## src/rtl/eth_pkg.sv

```systemverilog
// Shared constants, state type and CRC-32 byte step for the Ethernet receive framer.
package eth_pkg;

  localparam logic [7:0]  ETH_PREAMBLE    = 8'h55;
  localparam logic [7:0]  ETH_SFD         = 8'hD5;
  localparam logic [31:0] ETH_CRC_POLY    = 32'h04C11DB7;
  localparam logic [31:0] ETH_CRC_INIT    = 32'hFFFFFFFF;
  localparam logic [31:0] ETH_CRC_RESIDUE = 32'hDEBB20E3;

  typedef enum logic [1:0] {
    ST_IDLE     = 2'd0,
    ST_PREAMBLE = 2'd1,
    ST_PAYLOAD  = 2'd2,
    ST_DROP     = 2'd3
  } eth_state_e;

  // LSB-first CRC step over one byte, using the bit-reversed polynomial.
  function automatic logic [31:0] crc32_d8(input logic [31:0] crc, input logic [7:0] data);
    logic [31:0] rpoly;
    logic [31:0] c;
    for (int i = 0; i < 32; i++) begin
      rpoly[i] = ETH_CRC_POLY[31-i];
    end
    c = crc ^ {24'h000000, data};
    for (int b = 0; b < 8; b++) begin
      if (c[0]) begin
        c = {1'b0, c[31:1]} ^ rpoly;
      end else begin
        c = {1'b0, c[31:1]};
      end
    end
    return c;
  endfunction

endpackage

```

## src/rtl/eth_crc32_d8.sv

```systemverilog
// Combinational next-state of the reflected Ethernet CRC-32 register for one byte.
module eth_crc32_d8
  import eth_pkg::*;
(
  input  logic [31:0] crc_in,
  input  logic [7:0]  data,
  output logic [31:0] crc_out
);

  assign crc_out = crc32_d8(crc_in, data);

endmodule

```

## src/rtl/eth_rx_framer.sv

```systemverilog
// Ethernet receive framer: strips preamble, SFD and FCS and flags bad frames.
// Define ETH_RX_FCS_CHECK_EN to build the CRC-32 frame check.
module eth_rx_framer
  import eth_pkg::*;
#(
  parameter int MAX_FRAME_LEN = 1518,
  parameter int MIN_FRAME_LEN = 64
) (
  input  logic       clk_125,
  input  logic       rst_n,
  input  logic [7:0] rx_data,
  input  logic       rx_dv,
  input  logic       rx_er,
  output logic [7:0] m_data,
  output logic       m_valid,
  output logic       m_last,
  output logic       m_err,
  output logic       stat_frame_ok,
  output logic       stat_frame_bad
);

  localparam logic [10:0] MAX_LEN_C = 11'(MAX_FRAME_LEN);
  localparam logic [10:0] MIN_LEN_C = 11'(MIN_FRAME_LEN);
  localparam logic [10:0] DLY_LEN_C = 11'd5;

  eth_state_e      state_r;
  logic [2:0]      pre_cnt_r;
  logic [10:0]     count_r;
  logic            err_r;
  logic [4:0][7:0] dl_r;
  logic            crc_bad_s;
  logic            frame_bad_s;

`ifdef ETH_RX_FCS_CHECK_EN
  logic [31:0] crc_r;
  logic [31:0] crc_next_s;

  eth_crc32_d8 u_crc (
    .crc_in  (crc_r),
    .data    (rx_data),
    .crc_out (crc_next_s)
  );

  // CRC register: reseeded outside payload, advanced on every payload byte
  always_ff @(posedge clk_125 or negedge rst_n) begin
    if (!rst_n) begin
      crc_r <= ETH_CRC_INIT;
    end else if (state_r != ST_PAYLOAD) begin
      crc_r <= ETH_CRC_INIT;
    end else if (rx_dv) begin
      crc_r <= crc_next_s;
    end
  end

  assign crc_bad_s = (crc_r != ETH_CRC_RESIDUE);
`else
  assign crc_bad_s = 1'b0;
`endif

  // Verdict for a frame ending this cycle; count_r already includes the FCS bytes
  always_comb begin
    frame_bad_s = err_r | (count_r < MIN_LEN_C) | crc_bad_s;
  end

  // Framing FSM, five-byte FCS delay line and registered output beats
  always_ff @(posedge clk_125 or negedge rst_n) begin
    if (!rst_n) begin
      state_r        <= ST_IDLE;
      pre_cnt_r      <= 3'd0;
      count_r        <= 11'd0;
      err_r          <= 1'b0;
      dl_r           <= '0;
      m_data         <= 8'h00;
      m_valid        <= 1'b0;
      m_last         <= 1'b0;
      m_err          <= 1'b0;
      stat_frame_ok  <= 1'b0;
      stat_frame_bad <= 1'b0;
    end else begin
      m_data         <= 8'h00;
      m_valid        <= 1'b0;
      m_last         <= 1'b0;
      m_err          <= 1'b0;
      stat_frame_ok  <= 1'b0;
      stat_frame_bad <= 1'b0;
      case (state_r)
        ST_IDLE: begin
          if (rx_dv && (rx_data == ETH_PREAMBLE)) begin
            state_r   <= ST_PREAMBLE;
            pre_cnt_r <= 3'd1;
          end else if (rx_dv) begin
            state_r <= ST_DROP;
          end
        end
        ST_PREAMBLE: begin
          if (!rx_dv) begin
            state_r <= ST_IDLE;
          end else if (rx_data == ETH_SFD) begin
            state_r <= ST_PAYLOAD;
            count_r <= 11'd0;
            err_r   <= 1'b0;
          end else if ((rx_data == ETH_PREAMBLE) && (pre_cnt_r != 3'd7)) begin
            pre_cnt_r <= pre_cnt_r + 3'd1;
          end else begin
            state_r <= ST_DROP;
          end
        end
        ST_PAYLOAD: begin
          if (!rx_dv) begin
            state_r <= ST_IDLE;
            if (count_r >= DLY_LEN_C) begin
              m_data         <= dl_r[4];
              m_valid        <= 1'b1;
              m_last         <= 1'b1;
              m_err          <= frame_bad_s;
              stat_frame_ok  <= ~frame_bad_s;
              stat_frame_bad <= frame_bad_s;
            end else begin
              stat_frame_bad <= 1'b1;
            end
          end else if (count_r == MAX_LEN_C) begin
            // Oversize: close the frame with the byte still in the delay line
            state_r        <= ST_DROP;
            m_data         <= dl_r[4];
            m_valid        <= 1'b1;
            m_last         <= 1'b1;
            m_err          <= 1'b1;
            stat_frame_bad <= 1'b1;
          end else begin
            dl_r <= {dl_r[3:0], rx_data};
            if (count_r != 11'h7FF) begin
              count_r <= count_r + 11'd1;
            end
            if (rx_er) begin
              err_r <= 1'b1;
            end
            if (count_r >= DLY_LEN_C) begin
              m_data  <= dl_r[4];
              m_valid <= 1'b1;
            end
          end
        end
        ST_DROP: begin
          if (!rx_dv) begin
            state_r <= ST_IDLE;
          end
        end
        default: begin
          state_r <= ST_IDLE;
        end
      endcase
    end
  end

endmodule

```

## config.mk

```make
export PLATFORM = ihp-sg13g2
export DESIGN_NAME = eth_rx_framer
export DESIGN_NICKNAME = d
export VERILOG_FILES = /design/src/rtl/eth_pkg.sv /design/src/rtl/eth_crc32_d8.sv /design/src/rtl/eth_rx_framer.sv
export SDC_FILE = /design/constraint.sdc
export NUM_CORES = 1
export LEC_CHECK = 0
export BUFFER_PORTS_ARGS = -buffer_cell sg13g2_buf_2
export CAP_MARGIN = 20
export CORE_AREA = 20 20 132 135
export DETAILED_ROUTE_END_ITERATION = 8
export DIE_AREA = 0 0 152 155
export GPL_ROUTABILITY_DRIVEN = 0
export HOLD_SLACK_MARGIN = 0.12
export PLACE_DENSITY = 0.69
export SYNTH_ARGS = -nofsm -noshare
export SYNTH_HDL_FRONTEND = slang
export SYNTH_SLANG_ARGS = --single-unit
export TNS_END_PERCENT = 5
```

## constraint.sdc

```tcl
create_clock -name clk_125 -period 1.4 [get_ports clk_125]
set_clock_uncertainty 0.1 [all_clocks]
set_input_delay 0.28 -clock clk_125 [delete_from_list [all_inputs] [get_ports clk_125]]
set_output_delay 0.28 -clock clk_125 [all_outputs]
set_load 0.03 [all_outputs]
```

## ihp-sg13g2_excerpts/config.mk

```make
# Excerpt of ihp-sg13g2/config.mk
# The design's config.mk overrides what is set with ?=.
export DONT_USE_CELLS += \
sg13g2_lgcp_1 \
sg13g2_sighold \
sg13g2_slgcp_1 \
sg13g2_dfrbp_2
export MIN_ROUTING_LAYER    ?= Metal2
export MAX_ROUTING_LAYER    ?= Metal5
```

## ihp-sg13g2_excerpts/tech.lef

```lef
# Excerpt of ihp-sg13g2/lef/sg13g2_tech.lef
LAYER Metal1
  TYPE ROUTING ;
  DIRECTION HORIZONTAL ;
  PITCH 0.42 ;
  WIDTH 0.16 ;
END Metal1
LAYER Metal2
  TYPE ROUTING ;
  DIRECTION VERTICAL ;
  PITCH 0.48 ;
  WIDTH 0.20 ;
END Metal2
LAYER Metal3
  TYPE ROUTING ;
  DIRECTION HORIZONTAL ;
  PITCH 0.42 ;
  WIDTH 0.20 ;
END Metal3
LAYER Metal4
  TYPE ROUTING ;
  DIRECTION VERTICAL ;
  PITCH 0.48 ;
  WIDTH 0.20 ;
END Metal4
LAYER Metal5
  TYPE ROUTING ;
  DIRECTION HORIZONTAL ;
  PITCH 0.42 ;
  WIDTH 0.20 ;
END Metal5
# Excerpt of ihp-sg13g2/lef/sg13g2_stdcell.lef
SITE CoreSite
  CLASS CORE ;
  SIZE 0.48 BY 3.78 ;
END CoreSite
```

## ihp-sg13g2_excerpts/setRC.tcl

```tcl
# Excerpt of ihp-sg13g2/setRC.tcl
# kohm/um and pF/um, for estimates until the routed wires are extracted.
set_layer_rc -layer Metal2 -resistance 2.53519E-03 -capacitance 1.69121E-04
set_layer_rc -layer Metal3 -resistance 1.54329E-03 -capacitance 1.82832E-04
set_layer_rc -layer Metal4 -resistance 6.31424E-04 -capacitance 1.66454E-04
set_layer_rc -layer Metal5 -resistance 6.84051E-04 -capacitance 8.57431E-05
set_wire_rc -signal -resistance 2.07259E-03 -capacitance 1.73072E-04
set_wire_rc -clock -resistance 2.48603E-03 -capacitance 1.44812E-04
```

## ihp-sg13g2_excerpts/cells.lib

```liberty
/* An excerpt, not the whole library; the values are those that the flow read. It holds, for a
   selection of cell families, the type with the most total area after synthesis (run 1). It also
   covers part of the worst setup path after synthesis (run 1). Some of that path's arcs have their
   delay table, with only the index points near the path's slews and loads. Everything else is left
   out. */
/* ihp-sg13g2/lib/sg13g2_stdcell_typ_1p20V_25C.lib */
library (sg13g2_stdcell_typ_1p20V_25C) {
  delay_model : table_lookup;
  capacitive_load_unit (1,pf);
  leakage_power_unit : "1pW";
  time_unit : "1ns";
  voltage_unit : "1V";
  nom_temperature : 25;
  nom_voltage : 1.2;
  operating_conditions (sg13g2_stdcell_typ_1p20V_25C) {
    process : 1;
    temperature : 25;
    voltage : 1.2;
  }
  lu_table_template (TIMING_DELAY_7x7ds1) {
    variable_1 : input_net_transition;
    variable_2 : total_output_net_capacitance;
  }
  cell (sg13g2_a21oi_1) {
    area : 9.072;
    pin (Y) {
      direction : "output";
      function : "!((A1*A2)+B1)";
      timing () {
        related_pin : "A1";
        timing_sense : negative_unate;
        timing_type : combinational;
        cell_fall (TIMING_DELAY_7x7ds1) {
          index_1 ("0.0966, 0.174");
          index_2 ("0.001, 0.0234");
          values ( \
            "0.0686326, 0.176287", \
            "0.0868663, 0.213236" \
          );
        }
      }
    }
    pin (A1) {
      direction : "input";
      capacitance : 0.00301392;
    }
    pin (A2) {
      direction : "input";
      capacitance : 0.00304949;
    }
    pin (B1) {
      direction : "input";
      capacitance : 0.00287829;
    }
  }
  cell (sg13g2_a21oi_2) {
    area : 14.5152;
    pin (Y) {
      direction : "output";
      function : "!((A1*A2)+B1)";
      timing () {
        related_pin : "A2";
        timing_sense : negative_unate;
        timing_type : combinational;
        cell_rise (TIMING_DELAY_7x7ds1) {
          index_1 ("0.0966, 0.174, 0.3294");
          index_2 ("0.001, 0.0468, 0.078");
          values ( \
            "0.0785486, 0.218856, 0.309313", \
            "0.0945351, 0.246691, 0.338073", \
            "0.115043, 0.29586, 0.39299" \
          );
        }
      }
    }
    pin (A1) {
      direction : "input";
      capacitance : 0.00581304;
    }
    pin (A2) {
      direction : "input";
      capacitance : 0.00608028;
    }
    pin (B1) {
      direction : "input";
      capacitance : 0.00564011;
    }
  }
  cell (sg13g2_and2_1) {
    area : 9.072;
    cell_leakage_power : 137.61;
    pin (X) {
      direction : "output";
      function : "(A*B)";
    }
    pin (A) {
      direction : "input";
      capacitance : 0.00254256;
    }
    pin (B) {
      direction : "input";
      capacitance : 0.00253612;
    }
  }
  cell (sg13g2_buf_16) {
    area : 45.36;
    cell_leakage_power : 1385.39;
    pin (X) {
      direction : "output";
      function : "A";
    }
    pin (A) {
      direction : "input";
      capacitance : 0.0170499;
    }
  }
  cell (sg13g2_dfrbpq_1) {
    area : 48.9888;
    cell_leakage_power : 510.516;
    pin (Q) {
      direction : "output";
      function : "IQ";
    }
    pin (CLK) {
      direction : "input";
      capacitance : 0.00276968;
    }
    pin (D) {
      direction : "input";
      capacitance : 0.00141962;
    }
    pin (RESET_B) {
      direction : "input";
      capacitance : 0.00508666;
    }
    ff (IQ,IQN) {
      clear : "RESET_B'";
      clocked_on : "CLK";
      next_state : "D";
    }
  }
  cell (sg13g2_mux2_1) {
    area : 18.144;
    cell_leakage_power : 246.339;
    pin (X) {
      direction : "output";
      function : "(!S*A0)+(S*A1)";
    }
    pin (A0) {
      direction : "input";
      capacitance : 0.00278055;
    }
    pin (A1) {
      direction : "input";
      capacitance : 0.00288461;
    }
    pin (S) {
      direction : "input";
      capacitance : 0.00505031;
    }
  }
  cell (sg13g2_nand3_1) {
    area : 9.072;
    pin (Y) {
      direction : "output";
      function : "!(A*B*C)";
      timing () {
        related_pin : "B";
        timing_sense : negative_unate;
        timing_type : combinational;
        cell_fall (TIMING_DELAY_7x7ds1) {
          index_1 ("0.0966, 0.174");
          index_2 ("0.001, 0.0234");
          values ( \
            "0.0793009, 0.223065", \
            "0.0964369, 0.254611" \
          );
        }
      }
    }
    pin (A) {
      direction : "input";
      capacitance : 0.00287977;
    }
    pin (B) {
      direction : "input";
      capacitance : 0.00300949;
    }
    pin (C) {
      direction : "input";
      capacitance : 0.00297917;
    }
  }
  cell (sg13g2_nor4_2) {
    area : 21.7728;
    pin (Y) {
      direction : "output";
      function : "!(A+B+C+D)";
      timing () {
        related_pin : "B";
        timing_sense : negative_unate;
        timing_type : combinational;
        cell_rise (TIMING_DELAY_7x7ds1) {
          index_1 ("0.0186, 0.0966, 0.174");
          index_2 ("0.001, 0.0468, 0.078");
          values ( \
            "0.106402, 0.381209, 0.565723", \
            "0.131772, 0.407908, 0.592791", \
            "0.148284, 0.429142, 0.614416" \
          );
        }
      }
    }
    pin (A) {
      direction : "input";
      capacitance : 0.00575888;
    }
    pin (B) {
      direction : "input";
      capacitance : 0.00571716;
    }
    pin (C) {
      direction : "input";
      capacitance : 0.00567206;
    }
    pin (D) {
      direction : "input";
      capacitance : 0.00553397;
    }
  }
  cell (sg13g2_or2_1) {
    area : 9.072;
    pin (X) {
      direction : "output";
      function : "(A+B)";
      timing () {
        related_pin : "A";
        timing_sense : positive_unate;
        timing_type : combinational;
        cell_fall (TIMING_DELAY_7x7ds1) {
          index_1 ("0.0186, 0.0966, 0.174");
          index_2 ("0.001, 0.0234, 0.039");
          values ( \
            "0.0927283, 0.157376, 0.193404", \
            "0.122088, 0.187558, 0.223618", \
            "0.142595, 0.209748, 0.246085" \
          );
        }
      }
    }
    pin (A) {
      direction : "input";
      capacitance : 0.00246875;
    }
    pin (B) {
      direction : "input";
      capacitance : 0.00229712;
    }
  }
}
```

# == Use of the excerpt's cells after synthesis (run 1) ==
# synth_cell_usage
cell,count,area_um2
dfrbpq_1,70,3429.2
mux2_1,40,725.8
buf_16,4,181.4
and2_1,17,154.2
a21oi_1,14,127.0
nand3_1,8,72.6
or2_1,3,27.2
nor4_2,1,21.8
a21oi_2,1,14.5
other types (20),80,720.1
all cells,238,5473.8

# == Cell delays on the worst setup path before layout (run 1) ==
# OpenSTA, ideal clock, no wires.
# synth_launch
kind,input-to-reg
port_arrival_ns,0.2800
# synth_path_arcs
cell,arc,edges,input_transition_ns,fanout,load_cap_pF,arc_delay_ns,t_out_ns
or2_1,A->X,fall->fall,0.0000,1,0.0057,0.0994,0.3794
nor4_2,B->Y,fall->rise,0.0356,3,0.0086,0.1574,0.5368
nand3_1,B->Y,rise->fall,0.1350,3,0.0116,0.1596,0.6963
a21oi_2,A2->Y,fall->rise,0.1284,10,0.0333,0.1875,0.8838
a21oi_1,A1->Y,rise->fall,0.1670,1,0.0014,0.0876,0.9714
# synth_path_end
t_arrival_ns,0.9714
t_required_ns,1.1694
path_slack_ns,0.1979

==> results of run 1 <==
-- per-layer routing --
layer / track usage / vias up / wire, um
Metal4: 0 / 2 / 151
Metal3: 0.0745 / 25 / 3540
Metal5: 0 / - / 1
Metal1: - / 1066 / -
Metal2: 0.118 / 868 / 3910
-- cells by family (layout without fill, tap and decap cells) --
group,Yosys count,after routing
AOI/OAI and AO/OA,37,37
buffers and inverters,24,117
DFF,70,70
muxes,40,40
and+or+nand+nor,67,67
-- cell type report --
| cell class | instances | area, um2 | area share |
|---|---|---|---|
| clock inverter | 10 | 54.4 | 0.00845 |
| sequential | 70 | 3430 | 0.532 |
| multi-input combinational | 144 | 1720 | 0.268 |
| inverter | 15 | 81.6 | 0.0127 |
| timing repair buffer | 75 | 760 | 0.118 |
| clock buffer | 17 | 392 | 0.0608 |
-- cell usage in the layout, fill, tap and decap left out, drive strengths merged, types with 2 or more instances in the layout --
cell / n
nand2b: 4
a21oi: 15
nor2: 15
nor3: 6
and2: 17
o21ai: 13
a22oi: 6
dfrbpq: 70
buf: 81
dlygate4sd3: 11
or2: 3
nor4: 3
a21o: 2
and4: 4
nand2: 5
inv: 25
mux2: 40
nand3: 8
-- power groups by stage --
| stage | logic (mW) | clock network (mW) | registers [mW] |
|---|---|---|---|
| floorplan | 0.473 | 0 | 3.74 |
| global placement | 0.662 | 0 | 3.74 |
| detailed placement | 0.688 | 0 | 3.76 |
| CTS | 0.710 | 1.44 | 3.73 |
| global route | 0.774 | 1.51 | 3.78 |
| finish | 0.705 | 1.41 | 3.72 |
-- what timing repair did --
action | 4_1_cts | 5_1_grt
hold buffers | 11 | 0
resized for setup | 0 | 4
endpoints found under the hold margin | 12 | 0
endpoints found under the setup margin | 0 | 13
-- metrics by stage --
stage / instance area, um2 / hold slack (ns) / worst slack (ns) / power [mW]
final: 6440 / 0.173 / 0.0463 / 5.84
after global routing: 6440 / 0.186 / 0.0000623 / 6.06
after CTS: 6430 / 0.177 / 0.0217 / 5.88
after detailed placement: 5810 / 0.167 / 0.0177 / 4.45
after global placement: 5810 / 0.165 / 0.0593 / 4.40
after floorplan: 5470 / 0.151 / 0.198 / 4.21
-- state kept, by name (all words and copies together), names as in the netlist --
name and count:
count_r 11, dl_r 40, err_r 1, m_data 8
m_err 1, m_last 1, m_valid 1, pre_cnt_r 3
stat_frame_bad 1, stat_frame_ok 1, state_r 2
-- final timing paths --
kind,from,to,slack (ns)
setup / recovery,rx_data[1],pre_cnt_r[2]$_DFFE_PN0P_,0.05
hold / removal,dl_r[35]$_DFFE_PN0P_,m_data[3]$_DFF_PN0_,0.17
setup reg to reg,count_r[8]$_DFFE_PN0P_,err_r$_DFFE_PN0P_,0.09
hold reg to reg,dl_r[35]$_DFFE_PN0P_,m_data[3]$_DFF_PN0_,0.17
max in group asynchronous,rst_n,dl_r[8]$_DFFE_PN0P_,0.40
min in group asynchronous,rst_n,dl_r[9]$_DFFE_PN0P_,0.47
==> results.toml, run 1 <==
[placed_design]
dp.cells = 293
io_buffer_count = 24
dp_hpwl_um = 5680

[detailed_routing]
drc = 0
drtAntennaViolNets = 0
drt-initial-drc-count = 127
vias = 1961
wl_per_cell_um = 23.0
viasPerCell = 5.92
firstDrtPassIters = 4
drt_wl_total_um = 7600

[setup_path]
cp_max_fo = 7
r2r_cells = 6
crit_required_ns = 1.50
critPathKind = "input port to flop"
cpMaxStageDelayCell = "dlygate4sd3_1"
path_cells = "dlygate4sd3_1, buf_2, nand2b_1, nor4_2, buf_1, and2_2, nand3_1, a22oi_1"
end_kind = "flop"
slowest_delay_ns = 0.36
arrival_ns = 1.46
path_buf_inv = 3
start_kind = "input port"
cp_top_family = "buffers and inverters"
worst-path-stages = 8

[grt]
overflow = 0
grt_max_degree = 17
grt_pass1_wl_um = 12200
grt_pass1_vias = 2045
grt.total_usage = 0.0468
grt_antenna_before_repair = 0

[sta]
min_period_over_period = 0.967
drv_fanout = 1
slew_headroom = 0.909
setup_violations = 0
timing.setup.tns_ns = 0
finalHoldViolCount = 0
slew_viol_final = 0
rsz0062_at_grt = "true"
worstMarginPinSlew_ns = 0.228
fmax_ghz = 0.739
min_period_ns = 1.35

[die]
floorplan.initialDensity = 0.446
design.core.area_mm2 = 0.0123
tap_cells = 0
die_h_um = 155
die_x_um = 152
row_count = 29
die_area_mm2 = 0.0236
io_pins = 25

[layout]
area_growth_pct = 17.7
fin_util = 0.525
fillers = 655
n_antenna_cell = 0
drive_above_1_share = 0.169
layout.cells.non_filler = 331
fin_nets = 335

[synth]
synth_area_leaders = "dfrbpq_1 (63%), mux2_1 (13%), buf_16 (3.3%)"
synthXorXnorAreaFrac = 0
dominantRegCellSynth = "dfrbpq_1"
synth_top_cell_by_area = "dfrbpq_1"
synth.area.mux_share = 0.133
synth_nets = 250
netlist_area_mm2 = 0.00547
yosysTopAreaCellShare = 0.626
synth_cells = 238
synth_compound_area_frac = 0.0666
synth_comb_area_leader = "multiplexers"
synth_commonest_cells = "dfrbpq_1 (70), mux2_1 (40), and2_1 (17)"
ys_warn_count = 1
avgSynthCellArea_um2 = 23.0
yosysSeqAreaShare = 0.626
synthSimpleGateAreaFrac = 0.115
synth_most_common_cell = "dfrbpq_1"
ys_types = 29
ys_ff_latch = 70

[power_and_ir_drop]
ir_drop_v = 0.00940
p_int_mw = 4.79
netSwitchingPower_mw = 1.05
comb_power_share = 0.121
seq_power_share = 0.638
p_sw_frac = 0.180
p_clk_frac = 0.241
leakagePower_nw = 409
power_density_mw_per_mm2 = 906

[clock_tree]
cts_tree = "done"
path_clk_slew_ns = 0.03
clockBufferDepth = 2
clock_sinks = 70
cts_setup_buffers = 0
root_buffer = "buf_4"
htreeDepth = 4
clock_latency_ns = 0.33
numCtsBuffers = 17

[outcome]
run_status = "complete, but fails checks"
violations = "max-fanout violations"

[run]
maxCapViolations = 0

[min_path]
min_path_type = "flop to flop"
whs_path_depth = 1
Note: power is estimated with default switching activity, not from simulation.
==> run 2: changes to the inputs <==
- CORE_AREA: 20 20 132 135 -> 20 20 119 122
- DIE_AREA: 0 0 152 155 -> 0 0 139 142
- PLACE_DENSITY: 0.69 -> 0.84
==> run 2 against run 1 <==
Net effect:
- the run still ends with max-fanout violations unresolved
- global-route usage up 1.5 points
- fmax up 0.63%
- flip-flop and latch count unchanged
- die area down 16%
- largest cell class unchanged
- combinational power up 3.1%
- utilization up 14 points
- final area down 0.25%
- critical endpoint is now dl_r[27]$_DFFE_PN0P_
==> results.toml, run 2 (synthesis results as in run 1) <==
[outcome]
run_status = "complete, but fails checks"
violations = "max-fanout violations"

[detailed_routing]
wl_per_cell_um = 25.2
wl_metal3_um = 3460
drtAntennaViolNets = 0
viasPerCell = 6.17
firstDrtPassIters = 4
drc = 0
metal2_length_um = 4220
wl_metal4_um = 577
vias = 2025
drt_wl_total_um = 8260
drt-initial-drc-count = 101

[die]
die_h_um = 142
die_area_mm2 = 0.0197
row_count = 26
die_x_um = 139
io_pins = 25
floorplan.initialDensity = 0.566
tap_cells = 0
design.core.area_mm2 = 0.00967

[layout]
largest_reg_flops = 40
n_antenna_cell = 0
drive_above_1_share = 0.186
area_growth_pct = 17.4
layout_common_cells = "dfrbpq_1 (70), mux2_1 (40), buf_2 (33)"
fin_util = 0.664
regMostFlops = "dl_r"
fin_nets = 332
reg.largest.list = "dl_r x40, count_r x11, m_data x8"
fillers = 422
fin_area_mm2 = 0.00642
final_common_cell = "dfrbpq_1"

[min_path]
min_path_type = "flop to flop"
min_from = "dl_r[32]$_DFFE_PN0P_"
hold_path_end = "m_data[0]$_DFF_PN0_"
whs_path_depth = 1

[placed_design]
placed_area_mm2 = 0.00580
pre_cts_slack_ns = 0.0544
dp_hpwl_um = 5970
io_buffer_count = 24

[sta]
worstMarginPinSlew_ns = 0.189
rsz0062_at_grt = "false"
finalHoldViolCount = 0
timing.setup.tns_ns = 0
slew_viol_final = 0
fmax_ghz = 0.743
min_period_over_period = 0.961
min_period_ns = 1.35
slew_headroom = 0.925
finalWorstSetupSlack_ns = 0.0547
drv_fanout = 1
setup_violations = 0

[setup_path]
start_kind = "input port"
cp_max_fo = 8
worst-path-stages = 8
path_buf_inv = 5
slowest_delay_ns = 0.34
crit_required_ns = 1.51
arrival_ns = 1.45
reg2reg_slack_ns = 0.08
r2r_cells = 6
path_cells = "dlygate4sd3_1, buf_2, inv_1, nor2_2, and2_1, buf_8, buf_2, mux2_1"
cpMostUsedCell = "buf_2"
end_kind = "flop"
cp_top_family = "buffers and inverters"
critPathKind = "input port to flop"
timing.rr.end = "dl_r[27]$_DFFE_PN0P_"
reg2reg_from = "count_r[7]$_DFFE_PN0P_"
cpMaxStageDelayCell = "dlygate4sd3_1"

[clock_tree]
clock_latency_ns = 0.33
clock_sinks = 70
cts_setup_buffers = 0
numCtsBuffers = 17
clockBufferDepth = 2
root_buffer = "buf_4"
cts_tree = "done"
path_clk_slew_ns = 0.03
htreeDepth = 4

[grt]
grt_max_degree = 17
overflow = 0
grt.total_usage = 0.0622
grt_pass1_wl_um = 13600
grt_pass1_vias = 2120
grt_antenna_before_repair = 0

[run]
maxCapViolations = 0

[power_and_ir_drop]
ir_drop_v = 0.00679
leakagePower_nw = 255
power_density_mw_per_mm2 = 917
run 2: changes by cell type in the layout (fill, tap and decap cells not counted), sizes merged:
cell	before	now
buf	81	78
run 2: worst max-delay path by stage:
stage	endpoint	slack, ns	from
final	dl_r[27]$_DFFE_PN0P_	0.05	rx_dv
after global routing	dl_r[11]$_DFFE_PN0P_	0.01	rx_dv
after CTS	pre_cnt_r[2]$_DFFE_PN0P_	0.02	rx_data[5]
after detailed placement	pre_cnt_r[2]$_DFFE_PN0P_	0.05	rx_data[5]
after global placement	pre_cnt_r[2]$_DFFE_PN0P_	0.11	rx_data[5]
after floorplan	count_r[4]$_DFFE_PN0P_	0.20	rx_data[5]
run 2: timing repair:
item,in CTS,in global routing
resized for setup,0,1
hold buffers,11,0
endpoints found under the setup margin,0,10
hold endpoints to repair,15,0
run 2: where the power goes:
group | internal, mW | switching (mW)
Clock | 0.881 | 0.531
Combinational | 0.403 | 0.324
Sequential | 3.50 | 0.251
Total | 4.79 | 1.11
run 2: layout make-up:
type | count | area (um2) | area share
Multi-Input combinational cell | 144 | 1720 | 0.268
Timing Repair Buffer | 72 | 746 | 0.116
Sequential cell | 70 | 3430 | 0.534
Clock buffer | 17 | 392 | 0.0610
Clock inverter | 10 | 54.4 | 0.00847
Inverter | 15 | 81.6 | 0.0127
run 2: stage by stage:
stage | hold WS (ns) | cells | power (mW)
after global routing | 0.180 | 328 | 6.12
after detailed placement | 0.164 | 290 | 4.47
after floorplan | 0.151 | 238 | 4.21
after CTS | 0.173 | 328 | 5.92
after global placement | 0.163 | 290 | 4.40
final | 0.171 | 328 | 5.89
run 2: metal layers:
layer   part of all wire  up-vias  GRT usage
Metal4             0.070        0    0.00242
Metal5                 0        -          0
Metal3              0.42       92     0.0919
Metal1                 -     1066          -
Metal2              0.51      867      0.165
==> run 3: changes to the inputs <==
- CORE_AREA: 20 20 119 122 -> 20 20 124 127
- DIE_AREA: 0 0 139 142 -> 0 0 144 147
- PLACE_DENSITY: 0.84 -> 0.8
- SYNTH_HIERARCHICAL: default -> 1
- clock period: 1.4 -> 1.2 ns (I/O delays scaled with it)
==> run 3 against run 2 <==
Net effect:
- the run still ends with max-fanout violations unresolved
- worst hold slack worse by 0.034 ns
- cell count up 5.5%
- die area increased by 7.2%
- first-iteration DRC count is 18% higher
- global-route usage shrank 0.77 points
- clock power increased by 17%
- sequential share of layout area down 1.5 points
- register-to-register slack worse by 0.06 ns
- critical path depth down 2
- synthesized area stayed put
- largest cell class unchanged
==> results.toml, run 3 <==
[synth]
synth_top_cell_by_area = "dfrbpq_1"
yosysTopAreaCellShare = 0.626
yosysSeqAreaShare = 0.626
synth_cells = 238
synth_commonest_cells = "dfrbpq_1 (70), mux2_1 (40), and2_1 (17)"
synth_most_common_cell = "dfrbpq_1"
ys_ff_latch = 70
ys_warn_count = 3
avgSynthCellArea_um2 = 23.0
dominantRegCellSynth = "dfrbpq_1"
synth_area_leaders = "dfrbpq_1 (63%), mux2_1 (13%), buf_16 (3.3%)"
synth_nets = 250
ys_types = 29
netlist_area_mm2 = 0.00547

[placed_design]
dp.cells = 307
dp_hpwl_um = 5720
io_buffer_count = 24

[die]
floorplan.initialDensity = 0.517
design.core.area_mm2 = 0.0106
die_h_um = 147
io_pins = 25
row_count = 27
die_x_um = 144
tap_cells = 0
die_area_mm2 = 0.0212

[power_and_ir_drop]
power_density_mw_per_mm2 = 1050
p_total_mw = 6.92
leakagePower_nw = 299
ir_drop_v = 0.00790

[detailed_routing]
firstDrtPassIters = 4
wl_per_cell_um = 23.3
viasPerCell = 5.85
drc = 0
drt_wl_total_um = 8060
drtAntennaViolNets = 0
drt-initial-drc-count = 119
vias = 2024

[setup_path]
critPathKind = "flop to flop"
slowest_delay_ns = 0.20
end_kind = "flop"
path_cells = "and4_1, nand3_1, and2_2, buf_1, a21o_1, and2_1"
r2r_cells = 6
timing.rr.end = "err_r$_DFFE_PN0P_"
crit_required_ns = 1.32
reg2reg_from = "count_r[1]$_DFFE_PN0P_"
crit_path_start = "count_r[1]$_DFFE_PN0P_"
reg2reg_slack_ns = 0.02
cpMaxStageDelayCell = "dfrbpq_2"
arrival_ns = 1.30
start_kind = "flop"
cp_max_fo = 8
setup.worst_path.end = "err_r$_DFFE_PN0P_"

[layout]
multiInputGateArea_mm2 = 0.00174
seq_area_mm2 = 0.00343
n_antenna_cell = 0
largest_reg_flops = 40
fillers = 501
reg.largest.list = "dl_r x40, count_r x11, m_data x8"
fin_nets = 350
layout.cells.non_filler = 346
layout_common_cells = "dfrbpq_1 (69), mux2_1 (40), buf_1 (38)"
regMostFlops = "dl_r"
final_common_cell = "dfrbpq_1"
drive_above_1_share = 0.197
area_growth_pct = 20.8

[min_path]
whs_path_depth = 4
min_from = "rx_dv"
min_path_type = "input port to flop"

[clock_tree]
clockBufferDepth = 2
clock_latency_ns = 0.33
clock_sinks = 70
numCtsBuffers = 17
path_clk_slew_ns = 0.03
root_buffer = "buf_4"
htreeDepth = 4
cts_tree = "done"

[grt]
grt_pass1_wl_um = 12900
grt.total_usage = 0.0545
grt_pass1_vias = 2116
overflow = 0
grt_max_degree = 17
grt_antenna_before_repair = 0

[sta]
min_period_over_period = 0.985
slew_headroom = 0.908
drv_fanout = 1
fmax_ghz = 0.846
finalHoldViolCount = 0
worstMarginPinSlew_ns = 0.230
setup_violations = 0
slew_viol_final = 0
rsz0062_at_grt = "true"
min_period_ns = 1.18

[run]
maxCapViolations = 0

[outcome]
violations = "max-fanout violations"
run_status = "complete, but fails checks"
## run 3: cell counts after synthesis
Identical to the previous run, type by type.
## run 3: worst min-delay path by stage
stage	to	slack, ns
finish	state_r[1]$_DFFE_PN0P_	0.14
floorplan	stat_frame_ok$_DFF_PN0_	0.15
global route	state_r[0]$_DFFE_PN0P_	0.14
CTS	state_r[1]$_DFFE_PN0P_	0.13
detailed placement	m_data[1]$_DFF_PN0_	0.17
global placement	m_data[5]$_DFF_PN0_	0.16
## run 3: layer usage
| metal | vias to the layer above | routed length (um) | track usage |
|---|---|---|---|
| Metal3 | 23 | 3440 | 0.0853 |
| Metal1 | 1092 | - | - |
| Metal2 | 909 | 4530 | 0.140 |
| Metal4 | 0 | 86 | 0.000443 |
| Metal5 | - | 0 | 0 |
## run 3: critical path: cells and delay by family (launching register included)
kind	cells	cell delay, ns
and+or+nand+nor	4	0.56
DFF	1	0.20
AOI/OAI and AO/OA	1	0.12
buffers and inverters	1	0.11
## run 3: what timing repair did
item / in CTS / in global routing
pin swaps: 0 / 5
resized for setup: 1 / 16
endpoints found under the setup margin: 37 / 59
hold buffers: 11 / 0
setup buffers: 0 / 1
hold endpoints to repair: 13 / 0
## run 3: layout make-up
class	instances	area share
timing repair buffer	90	0.138
clock buffer	17	0.0592
clock inverter	10	0.00823
sequential	70	0.519
inverter	15	0.0123
multi-input combinational	144	0.264
## run 3: logic make-up (layout without fill, tap and decap cells)
logic type | count (synthesis) | count (layout) | synth area share
flip-flops | 70 | 70 | 0.626
multiplexers | 40 | 40 | 0.133
buffers and inverters | 24 | 132 | 0.0593
AND/OR/NAND/NOR | 67 | 67 | 0.115
AO/OA/AOI/OAI | 37 | 37 | 0.0666
## run 3: metrics by stage
stage	setup TNS [ns]	setup WS (ns)	utilization	hold slack, ns	cell area (um2)
6_report	0	0.0184	0.625	0.138	6620
3_3_place_gp	-0.912	-0.0565	0.557	0.164	5900
5_1_grt	-0.232	-0.0257	0.625	0.143	6620
2_1_floorplan	0	0.0379	-	0.151	5470
3_5_place_dp	-1.69	-0.0752	0.557	0.167	5900
4_1_cts	-0.401	-0.0350	0.617	0.129	6530
## run 3: report_power, final
group          switching (mW)  internal, mW
sequential              0.246          4.09
combinational           0.417         0.522
clock                   0.622          1.03
